$ cat config.mk
export PLATFORM = asap7
export DESIGN_NAME = round_pack_pipe
export DESIGN_NICKNAME = d
export VERILOG_FILES = /design/src/rtl/round_pack_pipe_pkg.sv /design/src/rtl/round_pack_pipe_inc.sv /design/src/rtl/round_pack_pipe.sv
export SDC_FILE = /design/constraint.sdc
export NUM_CORES = 1
export LEC_CHECK = 0
export ABC_AREA = 1
export BUFFER_PORTS_ARGS = -buffer_cell BUFx4_ASAP7_75t_R
export CORE_MARGIN = 1
export CORE_UTILIZATION = 60
export CORNER = WC
export CTS_CLUSTER_DIAMETER = 15
export DETAILED_ROUTE_END_ITERATION = 8
export HOLD_SLACK_MARGIN = 2.0
export PLACE_DENSITY_LB_ADDON = 0.05
export SYNTH_ARGS = -nofsm -noshare
export SYNTH_HDL_FRONTEND = slang
export SYNTH_HIERARCHICAL = 1
export SYNTH_MINIMUM_KEEP_SIZE = 0
export SYNTH_SLANG_ARGS = --single-unit
$ cat constraint.sdc
# times in ps, capacitances in fF
create_clock -name clk -period 990 [get_ports clk]
set_input_delay 198 -clock clk [delete_from_list [all_inputs] [get_ports clk]]
set_output_delay 198 -clock clk [all_outputs]
set_load 2 [all_outputs]
$ cat src/rtl/round_pack_pipe_pkg.sv
// round_pack_pipe_pkg: shared types and constants for the FP32 round/pack pipeline.
// Latency: n/a (package). Backpressure: n/a.
// Contents: rounding-mode enum, exponent/fraction constants, IEEE single field struct.
package round_pack_pipe_pkg;

  typedef enum logic [1:0] {
    RM_RNE = 2'b00,  // round to nearest, ties to even
    RM_RZ  = 2'b01,  // round toward zero
    RM_RUP = 2'b10,  // round toward +inf
    RM_RDN = 2'b11   // round toward -inf
  } rnd_mode_e;

  localparam int EXP_MAX = 255;
  localparam int BIAS    = 127;
  localparam int FRAC_W  = 23;
  localparam int EXP_W   = 10;

  typedef struct packed {
    logic              sign;
    logic [7:0]        exp;
    logic [FRAC_W-1:0] frac;
  } ieee_single_t;

  // Magnitudes (sign excluded) used when an overflow is resolved.
  localparam logic [30:0] MAG_INF        = 31'h7F80_0000;
  localparam logic [30:0] MAG_MAX_FINITE = 31'h7F7F_FFFF;

endpackage

$ cat src/rtl/round_pack_pipe_inc.sv
// round_inc: decides whether the truncated mantissa is incremented by one ulp.
// Latency: combinational. Backpressure: none (pure function of its inputs).
// Ports: rnd_mode/sign/lsb/guard/sticky in, inc out.
// Build option: ROUND_MODES_EN enables RZ/RUP/RDN; otherwise rnd_mode and sign are
// ignored and round-to-nearest-even is always applied.
module round_inc
  import round_pack_pipe_pkg::*;
(
  input  logic [1:0] rnd_mode,
  input  logic       sign,
  input  logic       lsb,
  input  logic       guard,
  input  logic       sticky,
  output logic       inc
);

`ifdef ROUND_MODES_EN
  always_comb begin
    inc = 1'b0;
    case (rnd_mode_e'(rnd_mode))
      RM_RNE:  inc = guard & (sticky | lsb);
      RM_RZ:   inc = 1'b0;
      RM_RUP:  inc = !sign & (guard | sticky);
      RM_RDN:  inc = sign & (guard | sticky);
      default: inc = 1'b0;
    endcase
  end
`else
  // Mode and sign do not influence nearest-even rounding.
  logic w_unused_mode;
  assign w_unused_mode = ^{rnd_mode, sign};
  assign inc = guard & (sticky | lsb);
`endif

endmodule

$ cat src/rtl/round_pack_pipe.sv
// round_pack_pipe: rounds a normalized FP32 product and packs it with exception flags.
// Latency: 2 cycles (S1 round, S2 exponent adjust/exceptions/pack); 1 result/cycle.
// Backpressure: valid/ready; both stages hold while out_ready is low, in_ready = !s1_vld | s1_adv.
// Ports: clk, rst (sync, active-high); in_valid/in_ready + sign, norm_exponent[9:0],
//   norm_mantissa[22:0], guard, sticky, rnd_mode[1:0]; out_valid/out_ready + result[31:0],
//   overflow, underflow, inexact.
// Build option: ROUND_MODES_EN honours RZ/RUP/RDN (including max-finite overflow results).
module round_pack_pipe
  import round_pack_pipe_pkg::*;
(
  input  logic              clk,
  input  logic              rst,
  input  logic              in_valid,
  output logic              in_ready,
  input  logic              sign,
  input  logic [EXP_W-1:0]  norm_exponent,
  input  logic [FRAC_W-1:0] norm_mantissa,
  input  logic              guard,
  input  logic              sticky,
  input  logic [1:0]        rnd_mode,
  output logic              out_valid,
  input  logic              out_ready,
  output logic [31:0]       result,
  output logic              overflow,
  output logic              underflow,
  output logic              inexact
);

  // ---------------- handshake ----------------
  logic w_s1_adv;
  logic w_inc;
  logic [FRAC_W+1:0] w_sum;

  logic              r_s1_vld;
  logic              r_s1_sign;
  logic              r_s1_inx;
  logic [EXP_W-1:0]  r_s1_exp;
  logic [FRAC_W+1:0] r_s1_sum;
`ifdef ROUND_MODES_EN
  logic [1:0]        r_s1_mode;
`endif

  logic              r_s2_vld;
  ieee_single_t      r_s2_res;
  logic              r_s2_ovf;
  logic              r_s2_unf;
  logic              r_s2_inx;

  assign w_s1_adv = !r_s2_vld | out_ready;
  assign in_ready = !r_s1_vld | w_s1_adv;

  // ---------------- S1: round ----------------
  round_inc u_round_inc (
    .rnd_mode (rnd_mode),
    .sign     (sign),
    .lsb      (norm_mantissa[0]),
    .guard    (guard),
    .sticky   (sticky),
    .inc      (w_inc)
  );

  // {carry, hidden 1, fraction} + inc; bit 24 set means the mantissa rolled over to 2.0.
  assign w_sum = {2'b01, norm_mantissa} + {{(FRAC_W+1){1'b0}}, w_inc};

  always_ff @(posedge clk) begin
    if (rst) begin
      r_s1_vld  <= 1'b0;
      r_s1_sign <= 1'b0;
      r_s1_inx  <= 1'b0;
      r_s1_exp  <= '0;
      r_s1_sum  <= '0;
`ifdef ROUND_MODES_EN
      r_s1_mode <= 2'b00;
`endif
    end else if (in_ready) begin
      r_s1_vld <= in_valid;
      if (in_valid) begin
        r_s1_sign <= sign;
        r_s1_inx  <= guard | sticky;
        r_s1_exp  <= norm_exponent;
        r_s1_sum  <= w_sum;
`ifdef ROUND_MODES_EN
        r_s1_mode <= rnd_mode;
`endif
      end
    end
  end

  // ---------------- S2: exponent adjust, exceptions, pack ----------------
  logic [EXP_W-1:0] w_exp_adj;
  logic             w_ovf;
  logic             w_unf;
  logic             w_ovf_to_max;
  ieee_single_t     w_pack;
  logic             w_inx;

  // 10-bit wrap is intentional: an exponent of 511 plus carry becomes negative.
  assign w_exp_adj = r_s1_sum[FRAC_W+1] ? r_s1_exp + 10'd1 : r_s1_exp;
  assign w_ovf     = !w_exp_adj[EXP_W-1] && (w_exp_adj >= EXP_W'(EXP_MAX));
  assign w_unf     = w_exp_adj[EXP_W-1] || (w_exp_adj == '0);

`ifdef ROUND_MODES_EN
  // Directed modes that round away from infinity saturate to the largest finite value.
  always_comb begin
    w_ovf_to_max = 1'b0;
    case (rnd_mode_e'(r_s1_mode))
      RM_RZ:   w_ovf_to_max = 1'b1;
      RM_RUP:  w_ovf_to_max = r_s1_sign;
      RM_RDN:  w_ovf_to_max = !r_s1_sign;
      default: w_ovf_to_max = 1'b0;
    endcase
  end
`else
  assign w_ovf_to_max = 1'b0;
`endif

  always_comb begin
    w_pack.sign = r_s1_sign;
    w_pack.exp  = w_exp_adj[7:0];
    w_pack.frac = r_s1_sum[FRAC_W+1] ? '0 : r_s1_sum[FRAC_W-1:0];
    w_inx       = r_s1_inx;
    if (w_ovf) begin
      {w_pack.exp, w_pack.frac} = w_ovf_to_max ? MAG_MAX_FINITE : MAG_INF;
      w_inx = 1'b1;
    end else if (w_unf) begin
      // Flush to signed zero; denormals are not produced.
      w_pack.exp  = '0;
      w_pack.frac = '0;
      w_inx       = 1'b1;
    end
  end

  always_ff @(posedge clk) begin
    if (rst) begin
      r_s2_vld <= 1'b0;
      r_s2_res <= '0;
      r_s2_ovf <= 1'b0;
      r_s2_unf <= 1'b0;
      r_s2_inx <= 1'b0;
    end else if (w_s1_adv) begin
      r_s2_vld <= r_s1_vld;
      if (r_s1_vld) begin
        r_s2_res <= w_pack;
        r_s2_ovf <= w_ovf;
        r_s2_unf <= w_unf & !w_ovf;
        r_s2_inx <= w_inx;
      end
    end
  end

  assign out_valid = r_s2_vld;
  assign result    = r_s2_res;
  assign overflow  = r_s2_ovf;
  assign underflow = r_s2_unf;
  assign inexact   = r_s2_inx;

endmodule

# ---- Word level (Yosys, flattened, before mapping)
# Index checks and enable logic that the tools add are counted.
dict set report totals {
  output_inout_bits 37
  romBits 0
  mem_bits_rw 0
  reg_bits 74
  latchBits 0
  input_bits 42
  memories 0
}
dict set report classes {
  shifts 0
  add_sub_neg 2
  reduce_logical 9
  order_cmp 1
  multipliers 0
  n_mux 6
  n_div 0
  bitwise 6
  n_eq_ne 0
}
# cell n
set op_table {}
lappend op_table {{two-way mux 31 bit} 2}
lappend op_table {{adder 24 x 1 -> 25 bit} 1}
lappend op_table {{two-way mux 23 bit} 1}
lappend op_table {{adder 10 x 1 -> 10 bit (second input constant)} 1}
lappend op_table {{greater-or-equal comparator 10 x 8 -> 1 bit (second input constant)} 1}
lappend op_table {{zero test 10 bit} 1}
lappend op_table {{two-way mux 10 bit} 1}
lappend op_table {{zero test 1 bit} 4}
lappend op_table {{bitwise OR 1 bit} 4}
lappend op_table {{AND reduction 2 bit} 2}
lappend op_table {{bitwise AND 1 bit} 2}
lappend op_table {{two-way mux 1 bit} 2}
lappend op_table {{logical AND 1 bit} 1}
lappend op_table {{logical OR 1 bit} 1}

# ---- Depth between registers and ports, before layout
dict set report logic_depth {
  ltp_word 6
  ltp_mapped 12
  mapped_depth_nobuf 10
}

# ---- Hierarchy
# Netlist, hierarchy kept.
# module area_each_um2 instances cells_each
set by_module_without_submodules {}
lappend by_module_without_submodules {round_pack_pipe 70.305 1 543}
lappend by_module_without_submodules {round_inc 0.277 1 4}

# ---- Least setup slack after synthesis
# Ideal clock, no wire load.
dict set report synth_timing {
  kind {input -> register}
  from {input norm_mantissa[0]}
  to {register r_s1_sum[13]}
  arrival_time_ps 525.4
  slack_ps 434.7
  t_required_ps 960.0
  cell_stages 9
  n_path_buf 1
  setup_ps 30.0
  cell_sequence {INVx1 AOI21x1 NAND2x1 NOR3x1 AND4x1 BUFx2 AND3x1 XNOR2x2 AOI21x1}
}
dict set report synth_via {
  elab_chain_cells 3
}
# element line_no
set synth_lines {}
lappend synth_lines {{from (decl)} round_pack_pipe.sv:17} ;# input logic [FRAC_W-1:0] norm_mantissa,
lappend synth_lines {{bitwise OR 1 bit} round_pack_pipe_inc.sv:32} ;# assign inc = guard & (sticky | lsb);
lappend synth_lines {{bitwise AND 1 bit} round_pack_pipe_inc.sv:32}
lappend synth_lines {{via w_inc} round_pack_pipe.sv:31} ;# logic w_inc;
lappend synth_lines {{adder 24 x 1 -> 25 bit} round_pack_pipe.sv:63} ;# assign w_sum = {2'b01, norm_mantissa} + {{(FRAC_W+1){1'b0}}, w_inc};
lappend synth_lines {{to (signal assigned)} round_pack_pipe.sv:81} ;# r_s1_sum <= w_sum;
lappend synth_lines {{to (decl)} round_pack_pipe.sv:38} ;# logic [FRAC_W+1:0] r_s1_sum;
# The timed path passes the listed nets, and every way through them passes these cells.
# A chain may end at the register's enable or synchronous reset.

# ---- Worst setup path in the final report
dict set report layout_timing {
  from {register r_s1_sum[24]}
  to {register r_s2_res, in the netlist result[10]}
}
dict set report layout_via {
  elab_chain_cells 5
}
# element line_no
set layout_lines {}
lappend layout_lines {{parallel branches: the longest is 4 deep, another holds greater-or-equal comparator 10 x 8 -> 1 bit} n/a}
lappend layout_lines {{two-way mux 31 bit *} round_pack_pipe.sv:122} ;# if (w_ovf) begin
lappend layout_lines {{to (signal assigned)} round_pack_pipe.sv:143} ;# r_s2_res <= w_pack;
lappend layout_lines {{to (decl)} round_pack_pipe.sv:44} ;# ieee_single_t r_s2_res;
# Mark *: on every way between the ends.

==> out/summary.txt <==
Status: finished clean
Root buf cell: BUFx4
Most used DFF post-synth: DFFHQNx1
Tmin final: 768 ps
Row count: 39
P&R area growth vs syn: 11.8%
Die H: 12.8 um
CP Capture Type: flip-flop
WL final: 1110 um
Layout Skew: 6.10 ps
DR iter-0 viols: 85
Power density over cell area: 2080 mW/mm^2
Antenna Cells: 0
Post-CTS Setup Repair Bufs: 0
Setup_tns: 0 ps
CTS Hold Bufs: 0
Routed length on M3: 516 um
Worst skew pair latency: 92 ps
Syn nets: 589
CP peak stage delay: 182 ps
Peak supply drop: 1.22 mV
TritonCTS clock tree: built
Largest net degree at the start of global routing: 45
Crit path DAT: 852 ps
Post-Place Cells: 669
Fmax: 1.30 GHz
Post-route antenna net violation count: 0
Worst slew pin tran: 247 ps
Post-synthesis async set-or-reset flop share: 0%
Vias in the first global route: 4202
# setup viols final: 0
Core Box Area: 114 sq um
P_leak: 0.954 uW
I/O Buffers: 76
H-Tree Depth: 3
Cts repair resizes: 0
Synth Instances: 547
Reg-to-reg setup timing slack: 222 ps
Tcrit/Tclk final: 77.6%
Post-synth top area cell: DFFHQNx1
Wl on M2: 449 um
First-pass GRT wire length: 1860 um
Synth top area share: 30.2%
Num CTS Buffers: 9
Final Hold Vio Count: 0
Max FO, Critical Path: 30
DP Wirelength: 827 um
Reg clk slew, reported paths: 35 ps
Die width: 12.8 um
Drt wl/cell: 1.61 um
Sequential area share after synthesis: 30.2%
Starting density of the core: 62.1%
Critical path's slowest cell: DFFHQNx2
CP startpoint kind: flip-flop
Total track usage: 8.57%
Unique masters post-synth: 29
Final #Nets: 644
M4 wire length: 93 um
Drc violations: 0
Max-Cap Viols: 0
Fraction of layout cells with a size suffix above 1: 37.1%
Seq cells post-synth: 73
Post-Layout Cell Count: 685
CP required: 1074 ps
Cell area after synthesis: 70.6 sq um
Gp weighted congestion: 0.527
Gr ovfl total: 0
Vias: 4369
Hold Crit Class: flip-flop to flip-flop
RSZ-0062 raised after global routing: no
Sink Count: 73
First-pass iteration count of the detailed router: 4
CP Cell Sequence: NOR2x2, NAND2x2, NOR3x2, NAND2x2, NOR2x1, OAI21x1, NOR2x2, BUFx2, NAND3x1, AOI21x1
Pins Over Slew Limit: 0
Synth area leaders: DFFHQNx1 30%, AOI21x1 9.8%, NAND3x2 8.7%, OA21x2 6.4%, INVx1 5.7%
Avg Cell Area, Syn: 0.129 sq um
# IOs: 79
Synthesis warning total: 33
Relative slew slack: 22.8%
Clock Path Buffers: 2
Full die area: 165 sq um
WS Path Type: flip-flop to flip-flop
DR vias/cell: 6.38
-- routing by layer --
layer  GRT usage, %  part of all wire, %
M2             19.5                   41
M3             16.6                   47
M4             2.71                  8.4
M5             3.22                  4.1
M6                0                    0
M7                0                    0
-- cells by family after synthesis --
logic type	share of synthesized area [%]
and+or+nand+nor	32.8
buffers and inverters	12.2
AOI/OAI and AO/OA	20.5
xor gates and xnor gates	4.36
DFF	30.2
-- path summary, 6_finish.rpt --
path                      from         end  cells after the start
setup / recovery  r_s1_sum[24]  result[10]                     10
hold / removal      result[31]  result[31]                      1
setup reg to reg  r_s1_sum[24]  result[10]                     10
hold reg to reg     result[31]  result[31]                      1
-- cells in the final DEF (no fill, tap or decap), types with 7 or more instances in the layout --
cell	n
AND3x1	33
NAND3x1	18
NOR2x2	7
NAND2x1	45
NOR2x1	26
AOI21x1	59
NAND3x2	21
DFFHQNx1	72
INVx1	90
BUFx4	85
BUFx2	10
XNOR2x2	7
OA21x2	44
AO21x1	20
XOR2x2	10
AND2x2	17
-- flip-flops by register name (all words and copies together), names as in the netlist --
signal / cells
r_s1_vld: 1
r_s1_sum: 24
overflow: 1
inexact: 1
r_s1_inx: 1
r_s1_exp: 10
r_s1_sign: 1
underflow: 1
result: 32
out_valid: 1
-- cells in the mapped netlist (6+ instances only) --
master,n
NOR3x1,6
AND2x2,17
NAND3x1,18
AND3x1,33
XNOR2x2,7
XOR2x2,10
NAND3x2,21
BUFx2,29
OA211x2,6
OA21x2,44
INVx1,92
AO21x1,20
NAND2x1,45
BUFx12f,6
DFFHQNx1,73
NOR2x1,26
NOR2x2,7
AOI21x1,59
-- critical path: cells and delay by family, from the launching register on --
kind	cells	cell delay (ps)
and+or+nand+nor	7	321
DFF	1	182
AOI/OAI and AO/OA	2	122
buffers and inverters	1	120
-- final cells by class --
type,instances,area (sq um)
flip-flops and latches,73,21.3
multi-input cells,338,40.7
inverters,96,4.29
clock inverters,1,0.0729
well taps,78,2.27
fillers,618,34.8
clock buffers,15,1.90
repair buffers,84,8.38
-- through the flow --
| stage | hold WS [ps] | power, uW | worst slack [ps] | area [sq um] | utilization, % |
|---|---|---|---|---|---|
| after floorplan | 75.6 | 110 | 435 | 70.6 | - |
| after global placement | 77.8 | 115 | 241 | 77.0 | 67.7 |
| after detailed placement | 80.5 | 116 | 231 | 77.0 | 67.7 |
| after CTS | 80.7 | 165 | 227 | 78.9 | 69.4 |
| after global routing | 84.5 | 169 | 186 | 78.9 | 69.4 |
| final | 79.5 | 165 | 222 | 78.9 | 69.4 |
-- where the power goes --
part	total, uW	leakage [uW]	switching, uW	internal, uW
logic	37.2	0.721	20.6	15.8
registers	75.5	0.198	2.33	72.9
clock network	51.9	0.0348	23.8	28.0
total	165	0.954	46.8	117
No activity file was read; power rests on OpenSTA's default activity.
